File: src/rtl/phys_reg_map_restore_ctrl_pkg.sv
// Shared types for the map-table recovery controller: ROB index, register tags,
// checkpoint column and the controller state encoding.
package phys_reg_map_restore_ctrl_pkg;

    localparam int ROB_DEPTH  = 16;
    localparam int ROB_IDX_W  = $clog2(ROB_DEPTH);
    localparam int ARCH_TAG_W = 5;
    localparam int PHYS_TAG_W = 6;
    localparam int CKPT_COL_W = 2;
    localparam int PERF_W     = 16;

    typedef logic [ROB_IDX_W-1:0]  ROB_index_t;
    typedef logic [ARCH_TAG_W-1:0] arch_reg_tag_t;
    typedef logic [PHYS_TAG_W-1:0] phys_reg_tag_t;
    typedef logic [CKPT_COL_W-1:0] checkpoint_column_t;

    typedef enum logic [1:0] {
        IDLE  = 2'd0,
        CHKPT = 2'd1,
        WALK  = 2'd2,
        DONE  = 2'd3
    } restore_ctrl_state_t;

    // ROB_DEPTH is a power of two, so plain modular subtraction wraps 0 -> ROB_DEPTH-1.
    function automatic ROB_index_t rob_dec(input ROB_index_t idx);
        return idx - ROB_index_t'(1);
    endfunction

    function automatic logic [PERF_W-1:0] sat_inc(input logic [PERF_W-1:0] cnt);
        return (cnt == '1) ? cnt : cnt + PERF_W'(1);
    endfunction

endpackage

File: src/rtl/phys_reg_map_restore_ctrl.sv
// Map-table recovery after misspeculation: one-cycle checkpoint restore, else ROB walk
// youngest->oldest reverting mappings. Optional perf counters: PHYS_REG_MAP_RESTORE_PERF_EN.
//
// state | meaning
// IDLE  | ready for a restart request
// CHKPT | checkpoint restore attempted this cycle
// WALK  | reading ROB at walk_ptr, reverting until the branch entry
// DONE  | recovery complete, restore_done pulse
module phys_reg_map_restore_ctrl
    import phys_reg_map_restore_ctrl_pkg::*;
(
    input  logic               CLK,
    input  logic               nRST,
    input  logic               restart_valid,
    output logic               restart_ready,
    input  ROB_index_t         restart_ROB_index,
    input  ROB_index_t         restart_tail_index,
    input  logic               restart_speculate_failed,
    input  checkpoint_column_t restart_safe_column,
    output logic               restore_checkpoint_valid,
    output logic               restore_checkpoint_speculate_failed,
    output ROB_index_t         restore_checkpoint_ROB_index,
    output checkpoint_column_t restore_checkpoint_safe_column,
    input  logic               restore_checkpoint_success,
    output ROB_index_t         rob_read_index,
    input  logic               rob_read_dest_valid,
    input  arch_reg_tag_t      rob_read_arch_reg_tag,
    input  phys_reg_tag_t      rob_read_safe_phys_reg_tag,
    input  phys_reg_tag_t      rob_read_speculated_phys_reg_tag,
    output logic               revert_valid,
    output arch_reg_tag_t      revert_dest_arch_reg_tag,
    output phys_reg_tag_t      revert_safe_dest_phys_reg_tag,
    output phys_reg_tag_t      revert_speculated_dest_phys_reg_tag,
    output logic               stall_rename,
    output logic               restore_done
`ifdef PHYS_REG_MAP_RESTORE_PERF_EN
   ,output logic [PERF_W-1:0]  restore_walk_cycles
   ,output logic [PERF_W-1:0]  restore_chkpt_hits
`endif
);

    restore_ctrl_state_t state_q, state_d;
    ROB_index_t          br_idx_q, br_idx_d;
    ROB_index_t          tail_idx_q, tail_idx_d;
    ROB_index_t          walk_ptr_q, walk_ptr_d;
    logic                spec_failed_q, spec_failed_d;
    checkpoint_column_t  column_q, column_d;

    always_ff @(posedge CLK or negedge nRST) begin
        if (!nRST) begin
            state_q       <= IDLE;
            br_idx_q      <= '0;
            tail_idx_q    <= '0;
            walk_ptr_q    <= '0;
            spec_failed_q <= 1'b0;
            column_q      <= '0;
        end else begin
            state_q       <= state_d;
            br_idx_q      <= br_idx_d;
            tail_idx_q    <= tail_idx_d;
            walk_ptr_q    <= walk_ptr_d;
            spec_failed_q <= spec_failed_d;
            column_q      <= column_d;
        end
    end

    always_comb begin
        state_d                             = state_q;
        br_idx_d                            = br_idx_q;
        tail_idx_d                          = tail_idx_q;
        walk_ptr_d                          = walk_ptr_q;
        spec_failed_d                       = spec_failed_q;
        column_d                            = column_q;
        restart_ready                       = 1'b0;
        restore_checkpoint_valid            = 1'b0;
        revert_valid                        = 1'b0;
        revert_dest_arch_reg_tag            = '0;
        revert_safe_dest_phys_reg_tag       = '0;
        revert_speculated_dest_phys_reg_tag = '0;
        restore_done                        = 1'b0;

        unique case (state_q)
            IDLE: begin
                restart_ready = 1'b1;
                if (restart_valid) begin
                    br_idx_d      = restart_ROB_index;
                    tail_idx_d    = restart_tail_index;
                    spec_failed_d = restart_speculate_failed;
                    column_d      = restart_safe_column;
                    state_d       = CHKPT;
                end
            end
            CHKPT: begin
                restore_checkpoint_valid = 1'b1;
                if (restore_checkpoint_success) begin
                    state_d = DONE;
                end else begin
                    walk_ptr_d = rob_dec(tail_idx_q);
                    state_d    = WALK;
                end
            end
            WALK: begin
                // The branch's own mapping stays; reaching it ends the walk.
                if (walk_ptr_q == br_idx_q) begin
                    state_d = DONE;
                end else begin
                    revert_valid                        = rob_read_dest_valid;
                    revert_dest_arch_reg_tag            = rob_read_arch_reg_tag;
                    revert_safe_dest_phys_reg_tag       = rob_read_safe_phys_reg_tag;
                    revert_speculated_dest_phys_reg_tag = rob_read_speculated_phys_reg_tag;
                    walk_ptr_d                          = rob_dec(walk_ptr_q);
                end
            end
            DONE: begin
                restore_done = 1'b1;
                state_d      = IDLE;
            end
            default: state_d = IDLE;
        endcase
    end

    assign stall_rename                        = (state_q != IDLE);
    assign rob_read_index                      = walk_ptr_q;
    assign restore_checkpoint_ROB_index        = br_idx_q;
    assign restore_checkpoint_speculate_failed = spec_failed_q;
    assign restore_checkpoint_safe_column      = column_q;

`ifdef PHYS_REG_MAP_RESTORE_PERF_EN
    logic [PERF_W-1:0] walk_cycles_q, chkpt_hits_q;

    always_ff @(posedge CLK or negedge nRST) begin
        if (!nRST) begin
            walk_cycles_q <= '0;
            chkpt_hits_q  <= '0;
        end else begin
            if (state_q == WALK) begin
                walk_cycles_q <= sat_inc(walk_cycles_q);
            end
            if (state_q == CHKPT && restore_checkpoint_success) begin
                chkpt_hits_q <= sat_inc(chkpt_hits_q);
            end
        end
    end

    assign restore_walk_cycles = walk_cycles_q;
    assign restore_chkpt_hits  = chkpt_hits_q;
`endif

endmodule

File: config.mk
export PLATFORM = asap7
export DESIGN_NAME = phys_reg_map_restore_ctrl
export DESIGN_NICKNAME = d
export VERILOG_FILES = /design/src/rtl/phys_reg_map_restore_ctrl_pkg.sv /design/src/rtl/phys_reg_map_restore_ctrl.sv
export SDC_FILE = /design/constraint.sdc
export NUM_CORES = 1
export LEC_CHECK = 0
export ABC_AREA = 1
export BUFFER_PORTS_ARGS = -buffer_cell BUFx2_ASAP7_75t_R
export CELL_PAD_IN_SITES_DETAIL_PLACEMENT = 0
export CELL_PAD_IN_SITES_GLOBAL_PLACEMENT = 1
export CORE_ASPECT_RATIO = 1.1
export CORE_MARGIN = 1.5
export CORE_UTILIZATION = 38
export CORNER = TC
export CTS_CLUSTER_DIAMETER = 10
export CTS_CLUSTER_SIZE = 20
export DETAILED_ROUTE_END_ITERATION = 10
export PLACE_DENSITY_LB_ADDON = 0.05
export SLEW_MARGIN = 10
export SYNTH_ARGS = -nofsm -noshare
export SYNTH_HDL_FRONTEND = slang
export SYNTH_SLANG_ARGS = --single-unit
File: constraint.sdc
# times in ps, capacitances in fF
create_clock -name CLK -period 431 [get_ports CLK]
set_clock_uncertainty 15 [all_clocks]
set_input_delay 43.1 -clock CLK [delete_from_list [all_inputs] [get_ports CLK]]
set_output_delay 43.1 -clock CLK [all_outputs]
set_load 5 [all_outputs]
==> results of run 1 <==
==> cell families after synthesis <==
| kind of cell | after synthesis | synth area share |
|---|---|---|
| buf+inv | 41 | 0.156 |
| other cells | 1 | 0.00242 |
| xor+xnor | 6 | 0.0548 |
| simple gates | 52 | 0.299 |
| compound gates | 24 | 0.132 |
| flops | 17 | 0.356 |
==> metrics by stage <==
step	hold slack, ps	cell area, um^2	setup WS [ps]	total power [uW]
after floorplan	6.94	18.8	162	403
after global placement	39.9	23.9	110	436
after detailed placement	40.4	23.9	105	439
after CTS	0.190	24.3	50.8	462
after global routing	1.94	24.6	31.0	477
final	0.899	24.6	48.2	457
==> Yosys cell counts, types with 3 or more instances <==
library cell	instances	area [um^2]
AND2x2	3	0.262
AND3x1	7	0.612
AO21x1	11	0.962
DFFASRHQNx1	17	6.44
INVx1	31	1.36
NAND2x1	7	0.612
NAND2x2	4	0.583
NAND3x1	5	0.802
NOR2x1	23	2.01
OA21x2	6	0.612
OAI21x1	7	0.816
XOR2x2	4	0.642
==> registers in the layout (all words and copies together), names as in the netlist <==
register / flops
rob_read_index: 4
restore_checkpoint_speculate_failed: 1
restore_checkpoint_safe_column: 2
restore_checkpoint_ROB_index: 4
state_q: 2
tail_idx_q: 4
==> routing by layer <==
layer | global-route usage | routed length (um) | vias up | part of all wire
M1 | - | - | 564 | -
M2 | 0.0955 | 139 | 676 | 0.36
M3 | 0.0950 | 167 | 75 | 0.43
M4 | 0.0327 | 51 | 30 | 0.13
M5 | 0.0256 | 31 | 0 | 0.080
M6 | 0 | 0 | 0 | 0
M7 | 0 | 0 | - | 0
==> worst paths after layout <==
kind,depth (start not counted),start,to
setup / recovery,5,state_q[0],revert_dest_arch_reg_tag[2]
hold / removal,2,nRST,restore_checkpoint_speculate_failed
setup reg to reg,6,state_q[0],rob_read_index[0]
hold reg to reg,2,restore_checkpoint_safe_column[1],restore_checkpoint_safe_column[1]
max in group asynchronous,2,nRST,state_q[0]
min in group CLK,3,restart_ROB_index[2],restore_checkpoint_ROB_index[2]
==> cell type report <==
class | instances | share of cell area
Tap cell | 52 | 0.0618
Sequential cell | 17 | 0.262
Multi-Input combinational cell | 82 | 0.358
Clock buffer | 4 | 0.0119
Timing Repair Buffer | 71 | 0.211
Tie cell | 17 | 0.0303
Inverter | 33 | 0.0641
==> what timing repair did <==
| item | 4_1_cts | 5_1_grt |
|---|---|---|
| hold endpoints to repair | 17 | 4 |
| endpoints found under the setup margin | 0 | 0 |
| gates resized for setup | 0 | 0 |
| hold buffers | 1 | 4 |
==> report_power, final <==
group | leakage (uW) | internal (uW) | switching, uW | total [uW]
Clock | 0.000273 | 9.48 | 14.7 | 24.2
Sequential | 0.00299 | 80.7 | 27.3 | 108
Combinational | 0.0130 | 127 | 198 | 325
==> reports/results.ini, run 1 <==
[status]
outcome = finished clean

[route]
detail-route-antenna-nets = 0
firstDrtPassIters = 3
viasPerCell = 4.87
drc = 0
wire_per_inst_um = 1.41
wirelength_um = 389
dr.first_iter.drc_count = 9
vias = 1345

[placement]
hpwl_um = 338
gp_congestion = 0.534
port_buffers = 65
post-place-cells = 267

[die]
io_pins = 66
start_util = 0.394
placementRows = 26
coreArea_um2 = 45.9
die-area_um2 = 98.1
die_h_um = 10.2
die_w_um = 9.58

[power_and_ir_drop]
cellLeakagePower_uw = 0.0163
peakVddDrop_uv = 3600
power.density_nw_per_um2 = 18600

[worst_setup_path]
crit_path_top_delay_cell = DFFASRHQNx1
cp_max_fo = 24
path_cells = NAND2x2 -> AO21x1 -> BUFx3 -> NOR2x1 -> BUFx2
crit_arrival_ps = 325
worst-path-buf-inv = 2
path_class = register to output port
end_kind = output port
crit_path_max_incr_delay_ps = 106
critPathLaunchType = register
reg2reg_setup_slack_ps = 122
crit_family = flip-flops
required_ps = 373

[synthesis]
synth.avg_cell_area_um2 = 0.128
syn_inst = 141
ys_seq_area_frac = 0.356
yosys_warnings = 1
syn-cell-area_um2 = 18.1
synth_cell_types = 24
synth-async-reset-ratio = 1.00
synth-seq-cells = 17
synthFlopType = DFFASRHQNx1

[clock_network]
cts_buffers = 3
cts_num_sinks = 17
clock_path_buffers = 2
clk_latency_ps = 45
htree_num_levels = 1
cts-root-buf = BUFx2
cts_setup_buffers = 0
cts_tree = built
clk_pin_slew_ps = 30

[final_layout]
n_fill_cell = 270
multi_input_area_um2 = 8.79
fin_cells = 276
fin_util = 0.535
syn2layout_area_growth_pct = 35.7
drive_above_1_share = 0.429
final_cell_mix = 74 x BUFx2, 31 x INVx1, 23 x NOR2x1, 17 x DFFASRHQNx1, 17 x TIEHIx1
final_nets = 258
final_common_cell = BUFx2
regArea_um2 = 6.44
diodes = 0

[sta]
finalHoldViolations = 0
fmax_mhz = 2610
fin_crit_sh = 0.888
fin_crit_ps = 383
setup_viol = 0
final_max_slew_viol_count = 0
setup_tns_ps = 0
worst_pin_slew_ps = 108
grt_setup_unrepaired = false
max-slew-margin-rel = 0.662

[grt]
grt_overflow = 0
grt_pass1_wl_um = 620
grt_max_degree = 25
groute.usage.overall = 0.0504
grt_pass1_vias = 1379

[hold_path]
hold_class = primary input to async pin

[flow_run]
maxCapViolCount = 0

(Power assumes the default switching activity.)
==> inputs of run 2 (changes only) <==
--- a/config.mk
+++ b/config.mk
@@ -5,13 +5,13 @@
 export SDC_FILE = /design/constraint.sdc
 export NUM_CORES = 1
 export LEC_CHECK = 0
-export ABC_AREA = 1
+export ABC_AREA = 0
 export BUFFER_PORTS_ARGS = -buffer_cell BUFx2_ASAP7_75t_R
 export CELL_PAD_IN_SITES_DETAIL_PLACEMENT = 0
 export CELL_PAD_IN_SITES_GLOBAL_PLACEMENT = 1
 export CORE_ASPECT_RATIO = 1.1
 export CORE_MARGIN = 1.5
-export CORE_UTILIZATION = 38
+export CORE_UTILIZATION = 37
 export CORNER = TC
 export CTS_CLUSTER_DIAMETER = 10
 export CTS_CLUSTER_SIZE = 20
==> reports/results.ini, run 2 <==
[status]
outcome = finished clean  ; unchanged

[worst_setup_path]
crit_family = simple AND/OR/NAND/NOR gates  ; was flip-flops
rr_endpoint = rob_read_index[0]  ; unchanged
crit_arrival_ps = 316  ; was 325 ps
path_class = register to output port  ; unchanged
cp_max_fo = 21  ; was 24
crit_path_top_delay_cell = OR4x1  ; was DFFASRHQNx1
end_kind = output port  ; unchanged
worst-path-buf-inv = 1  ; was 2
path_cells = XOR2x2 -> OR4x1 -> AND3x1 -> BUFx2  ; was NAND2x2 -> AO21x1 -> BUFx3 -> NOR2x1 -> BUFx2
critPathLaunchType = register  ; unchanged
reg2reg_setup_slack_ps = 100  ; was 122 ps
rr_worst_depth = 5  ; was 6
r2r-start = rob_read_index[3]  ; was state_q[0]
required_ps = 373  ; about the same
crit_path_max_incr_delay_ps = 88  ; was 106 ps

[synthesis]
syn_inst = 127  ; was 141
synth-compound-area-share = 0.182  ; was 0.132
synth.area.top_cells = DFFASRHQNx1 40%, AND3x1 12%, AO21x1 8.1%  ; was DFFASRHQNx1 36%, NOR2x1 11%, INVx1 7.5%
post-synth-top-area-fraction = 0.398  ; was 0.356
synth-seq-cells = 17  ; unchanged
netlist_top_cells_count = 23 x AND3x1, 17 x DFFASRHQNx1, 16 x INVx1, 15 x AO21x1, 14 x NOR2x1  ; was 31 x INVx1, 23 x NOR2x1, 17 x DFFASRHQNx1, 11 x AO21x1
synth_xor_area_frac = 0.0595  ; was 0.0548
synthAdderAreaFrac = 0  ; unchanged
synth_cell_types = 24  ; unchanged
synth_comb_area_leader = simple AND/OR/NAND/NOR gates  ; unchanged
syn-cell-area_um2 = 16.2  ; was 18.1 um^2
synth-async-reset-ratio = 1.00  ; unchanged
synthFlopType = DFFASRHQNx1  ; unchanged
yosys.area_share.simple = 0.271  ; was 0.299
ys_seq_area_frac = 0.398  ; was 0.356
synth.avg_cell_area_um2 = 0.127  ; was 0.128 um^2
yosysMostFrequentCell = AND3x1  ; was INVx1
yosys_warnings = 1  ; unchanged
yosysTopAreaCell = DFFASRHQNx1  ; unchanged

[power_and_ir_drop]
p_int_uw = 218  ; about the same
clkPwrFrac = 0.057  ; was 0.053
cellLeakagePower_uw = 0.0162  ; was 0.0163 uW
peakVddDrop_uv = 2390  ; was 3600 uV
p_switching_uw = 211  ; was 240 uW
power_frac_comb = 0.680  ; was 0.711
swShare = 0.492  ; was 0.524
power.density_nw_per_um2 = 18000  ; was 18600 nW/um^2
totalPowerFinal_uw = 428  ; was 457 uW
power_frac_seq = 0.264  ; was 0.236

[sta]
fin_crit_sh = 0.869  ; was 0.888
max-slew-margin-rel = 0.399  ; was 0.662
fin_crit_ps = 375  ; was 383 ps
fmax_mhz = 2670  ; was 2610 MHz
grt_setup_unrepaired = false  ; unchanged
setup_tns_ps = 0  ; unchanged
finalHoldViolations = 0  ; unchanged
setup_viol = 0  ; unchanged
worst_slack_ps = 56.5  ; was 48.2 ps
worst_pin_slew_ps = 192  ; was 108 ps
final_max_slew_viol_count = 0  ; unchanged

[die]
start_util = 0.383  ; was 0.394
die_w_um = 9.31  ; was 9.58 um
coreArea_um2 = 42.3  ; was 45.9 um^2
placementRows = 25  ; was 26
die_h_um = 9.94  ; was 10.2 um
die-area_um2 = 92.5  ; was 98.1 um^2
io_pins = 66  ; unchanged

[route]
firstDrtPassIters = 2  ; was 3
wirelength_um = 423  ; was 389 um
vias = 1424  ; was 1345
viasPerCell = 5.31  ; was 4.87
dr.first_iter.drc_count = 23  ; was 9
wire_per_inst_um = 1.58  ; was 1.41 um
detail-route-antenna-nets = 0  ; unchanged
drc = 0  ; unchanged

[grt]
grt_pass1_vias = 1415  ; was 1379
grt_max_degree = 26  ; was 25
grt_pass1_wl_um = 677  ; was 620 um
groute.usage.overall = 0.0560  ; was 0.0504
grt_overflow = 0  ; unchanged

[final_layout]
final_nets = 252  ; was 258
drive_above_1_share = 0.459  ; was 0.429
diodes = 0  ; unchanged
final_common_cell = BUFx2  ; unchanged
design_area_um2 = 23.8  ; was 24.6 um^2
final_cell_mix = 83 x BUFx2, 23 x AND3x1, 17 x DFFASRHQNx1, 17 x TIEHIx1, 16 x INVx1  ; was 74 x BUFx2, 31 x INVx1, 23 x NOR2x1, 17 x DFFASRHQNx1, 17 x TIEHIx1
multi_input_area_um2 = 8.30  ; was 8.79 um^2
n_fill_cell = 252  ; was 270
syn2layout_area_growth_pct = 46.8  ; was 35.7%
regArea_um2 = 6.44  ; unchanged

[hold_path]
hold_class = primary input to async pin  ; unchanged

[clock_network]
clock_path_buffers = 2  ; unchanged
ctsResizeCount = 0  ; unchanged
clk_latency_ps = 45  ; about the same
cts_buffers = 3  ; unchanged
htree_num_levels = 1  ; unchanged
cts_tree = built  ; unchanged
cts_num_sinks = 17  ; unchanged
cts_setup_buffers = 0  ; unchanged
cts-root-buf = BUFx2  ; unchanged
clk_pin_slew_ps = 31  ; was 30 ps

[flow_run]
maxCapViolCount = 0  ; unchanged

[placement]
pre_cts_slack_ps = 99.0  ; was 105 ps
port_buffers = 65  ; unchanged
dpl-instance-area_um2 = 22.4  ; was 23.9 um^2
hpwl_um = 343  ; was 338 um
gp_congestion = 0.512  ; was 0.534

-- run 2: changes by cell type after synthesis, moves of 4 or more --
cell | before | now
AND3x1 | 7 | 23
INVx1 | 31 | 16
NOR2x1 | 23 | 14
AO21x1 | 11 | 15
NAND2x2 | 4 | 0
NAND3x1 | 5 | 1
OAI21x1 | 7 | 3
-- run 2: area by class of cell --
class,count,share of cell area
clock buffers,4,0.0123
inverters,17,0.0319
multi-input cells,84,0.349
flip-flops and latches,17,0.271
well taps,50,0.0614
tie cells,17,0.0313
repair buffers,79,0.242
-- run 2: worst min-delay path, stage by stage --
cell and delay (ps):
BUFx2 13, BUFx2 16, BUFx2 41
-- run 2: what timing repair did --
item                                    in CTS  in global routing
hold endpoints to repair                    29                  1
hold buffers                                13                  1
endpoints found under the setup margin       0                  0
-- run 2: kinds of logic after synthesis --
group / Yosys count
xor gates and xnor gates: 6
buffers and inverters: 25
DFF: 17
other: 1
AOI/OAI and AO/OA: 29
and+or+nand+nor: 49
-- run 2: power by group through the flow --
stage	clock [uW]	combinational, uW	sequential (uW)
after floorplan	0	248	103
after global placement	0	289	114
after detailed placement	0	291	115
after CTS	24.5	294	113
after global routing	26.0	304	115
final	24.2	291	113
-- run 2: worst max path at each step --
stage	start	end	slack, ps	cells past startpoint
after floorplan	rob_read_index[0]	revert_dest_arch_reg_tag[0]	137	5
after global placement	rob_read_index[0]	rob_read_index[3]	105	5
after detailed placement	rob_read_index[3]	rob_read_index[3]	99	5
after CTS	rob_read_index[3]	revert_dest_arch_reg_tag[1]	56	4
after global routing	rob_read_index[3]	revert_speculated_dest_phys_reg_tag[5]	45	4
final	rob_read_index[3]	revert_dest_arch_reg_tag[1]	56	4
-- run 2: stage by stage --
stage | cells | hold WS (ps) | utilization
after CTS | 267 | 1.03 | 0.560
after detailed placement | 250 | 40.4 | 0.531
after global routing | 268 | 11.8 | 0.562
after global placement | 250 | 40.8 | 0.531
after floorplan | 143 | 6.94 | -
final | 268 | 14.8 | 0.562
-- run 2: layer usage --
| metal | vias to the layer above | track usage | routed length, um |
|---|---|---|---|
| M1 | 582 | - | - |
| M2 | 724 | 0.122 | 177 |
| M3 | 94 | 0.109 | 190 |
| M4 | 24 | 0.0224 | 39 |
| M5 | 0 | 0.0195 | 16 |
| M6 | 0 | 0 | 0 |
| M7 | - | 0 | 0 |
==> inputs of run 3 (changes only) <==
--- a/config.mk
+++ b/config.mk
@@ -5,13 +5,13 @@
 export SDC_FILE = /design/constraint.sdc
 export NUM_CORES = 1
 export LEC_CHECK = 0
-export ABC_AREA = 0
+export ABC_AREA = 1
 export BUFFER_PORTS_ARGS = -buffer_cell BUFx2_ASAP7_75t_R
 export CELL_PAD_IN_SITES_DETAIL_PLACEMENT = 0
 export CELL_PAD_IN_SITES_GLOBAL_PLACEMENT = 1
 export CORE_ASPECT_RATIO = 1.1
 export CORE_MARGIN = 1.5
-export CORE_UTILIZATION = 37
+export CORE_UTILIZATION = 25
 export CORNER = TC
 export CTS_CLUSTER_DIAMETER = 10
 export CTS_CLUSTER_SIZE = 20
==> reports/results.ini, run 3 (same netlist as run 1, synthesis figures left out) <==
[worst_setup_path]
rr_endpoint = rob_read_index[0]  ; unchanged
crit_arrival_ps = 322  ; was 316 ps
crit_path_top_delay_cell = DFFASRHQNx1  ; was OR4x1
crit_family = flip-flops  ; was simple AND/OR/NAND/NOR gates
path_class = register to output port  ; unchanged
worst-path-buf-inv = 3  ; was 1
required_ps = 373  ; about the same
r2r-start = state_q[1]  ; was rob_read_index[3]
rr_worst_depth = 7  ; was 5
crit_path_max_incr_delay_ps = 104  ; was 88 ps
end_kind = output port  ; unchanged
critPathLaunchType = register  ; unchanged
reg2reg_setup_slack_ps = 116  ; was 100 ps
crit_start = state_q[1]  ; was rob_read_index[3]
path_depth = 6  ; was 4
path_cells = INVx8 -> NAND2x2 -> AO21x1 -> BUFx3 -> NOR2x1 -> BUFx2  ; was XOR2x2 -> OR4x1 -> AND3x1 -> BUFx2
setup.worst_path.end = revert_dest_arch_reg_tag[0]  ; was revert_dest_arch_reg_tag[1]
cp_max_fo = 24  ; was 21

[sta]
setup_viol = 0  ; unchanged
final_max_slew_viol_count = 0  ; unchanged
grt_setup_unrepaired = false  ; unchanged
finalHoldViolations = 0  ; unchanged
fmax_mhz = 2630  ; was 2670 MHz
fin_crit_ps = 380  ; was 375 ps
fin_crit_sh = 0.881  ; was 0.869
setup_tns_ps = 0  ; unchanged
worst_pin_slew_ps = 107  ; was 192 ps
max-slew-margin-rel = 0.665  ; was 0.399

[route]
wl_m4_um = 42  ; was 39 um
drc = 0  ; unchanged
viasPerCell = 4.65  ; was 5.31
detail-route-antenna-nets = 0  ; unchanged
firstDrtPassIters = 2  ; unchanged
dr.first_iter.drc_count = 9  ; was 23
vias = 1340  ; was 1424
wl_m3_um = 174  ; was 190 um
wire_per_inst_um = 1.45  ; was 1.58 um
wirelength_um = 418  ; was 423 um
wl_m2_um = 178  ; was 177 um

[flow_run]
maxCapViolCount = 0  ; unchanged

[final_layout]
multi_input_area_um2 = 8.79  ; was 8.30 um^2
fin_util = 0.358  ; was 0.562
n_fill_cell = 381  ; was 252
final_common_cell = BUFx2  ; unchanged
final_cell_mix = 74 x BUFx2, 31 x INVx1, 23 x NOR2x1, 17 x DFFASRHQNx1, 17 x TIEHIx1  ; was 83 x BUFx2, 23 x AND3x1, 17 x DFFASRHQNx1, 17 x TIEHIx1, 16 x INVx1
drive_above_1_share = 0.429  ; was 0.459
final_nets = 258  ; was 252
syn2layout_area_growth_pct = 37.6  ; was 46.8%
fin_cells = 288  ; was 268
diodes = 0  ; unchanged
regArea_um2 = 6.44  ; unchanged

[grt]
groute.usage.overall = 0.0403  ; was 0.0560
grt_pass1_wl_um = 687  ; was 677 um
grt_pass1_vias = 1386  ; was 1415
grt_overflow = 0  ; unchanged
grt_max_degree = 25  ; was 26

[placement]
post-place-cells = 279  ; was 250
port_buffers = 65  ; unchanged
hpwl_um = 364  ; was 343 um
gp_congestion = 0.492  ; was 0.512

[status]
outcome = finished clean  ; unchanged

[clock_network]
htree_num_levels = 1  ; unchanged
clk_latency_ps = 45  ; about the same
cts_tree = built  ; unchanged
ctsResizeCount = 0  ; unchanged
cts_buffers = 3  ; unchanged
cts-root-buf = BUFx2  ; unchanged
clk_pin_slew_ps = 31  ; about the same
cts_num_sinks = 17  ; unchanged
clock_path_buffers = 2  ; unchanged

[die]
io_pins = 66  ; unchanged
die_w_um = 11.1  ; was 9.31 um
die_h_um = 11.9  ; was 9.94 um
start_util = 0.260  ; was 0.383
placementRows = 32  ; was 25
coreArea_um2 = 69.5  ; was 42.3 um^2
die-area_um2 = 132  ; was 92.5 um^2

[power_and_ir_drop]
power.density_nw_per_um2 = 18400  ; was 18000 nW/um^2
cellLeakagePower_uw = 0.0163  ; was 0.0162 uW
totalPowerFinal_uw = 458  ; was 428 uW
peakVddDrop_uv = 2830  ; was 2390 uV

[hold_path]
hold_class = primary input to async pin  ; unchanged

-- run 3: cell types whose count changed in the layout (fill, tap and decap cells not counted), moves of 3 or more --
cell     delta
NOR2x1      +9
OAI21x1     +4
NAND3x1     +4
INVx1      +15
NAND2x2     +4
BUFx2       -9
NAND2x1     +3
AND3x1     -16
AO21x1      -4
-- run 3: routing by layer --
| metal | share of wire | global-route usage | vias up |
|---|---|---|---|
| M2 | 0.43 | 0.0847 | 677 |
| M1 | - | - | 564 |
| M5 | 0.053 | 0.0102 | 0 |
| M7 | 0 | 0 | - |
| M4 | 0.10 | 0.0213 | 26 |
| M3 | 0.42 | 0.0796 | 73 |
| M6 | 0 | 0 | 0 |
-- run 3: worst min path at each step --
stage	startpoint	depth (start not counted)	endpoint	slack [ps]
global placement	nRST	1	restore_checkpoint_speculate_failed	41
CTS	nRST	2	restore_checkpoint_safe_column[1]	1
finish	nRST	2	restore_checkpoint_speculate_failed	1
detailed placement	nRST	1	restore_checkpoint_speculate_failed	41
floorplan	nRST	0	restore_checkpoint_ROB_index[0]	7
global route	nRST	2	restore_checkpoint_speculate_failed	2
-- run 3: layout make-up --
cell class / count / area share
repair buffers: 71 / 0.208
clock buffers: 4 / 0.0117
inverters: 33 / 0.0632
flip-flops and latches: 17 / 0.259
well taps: 64 / 0.0749
multi-input cells: 82 / 0.353
tie cells: 17 / 0.0299
-- run 3: per-stage QoR --
stage / setup slack (ps) / instance area, um^2 / hold slack, ps
5_1_grt: 34.5 / 24.9 / 2.02
2_1_floorplan: 162 / 18.8 / 6.94
6_report: 51.3 / 24.9 / 0.989
3_5_place_dp: 105 / 24.2 / 40.9
4_1_cts: 48.9 / 24.9 / 1.21
3_3_place_gp: 108 / 24.2 / 41.5
-- run 3: repair_timing --
| action | in CTS | in global routing |
|---|---|---|
| setup buffers | 0 | 0 |
| hold endpoints to repair | 21 | 0 |
| hold buffers | 5 | 0 |
-- run 3: power by group --
part	internal (uW)	switching, uW
clock	9.48	14.6
sequential	80.7	27.3
combinational	127	199
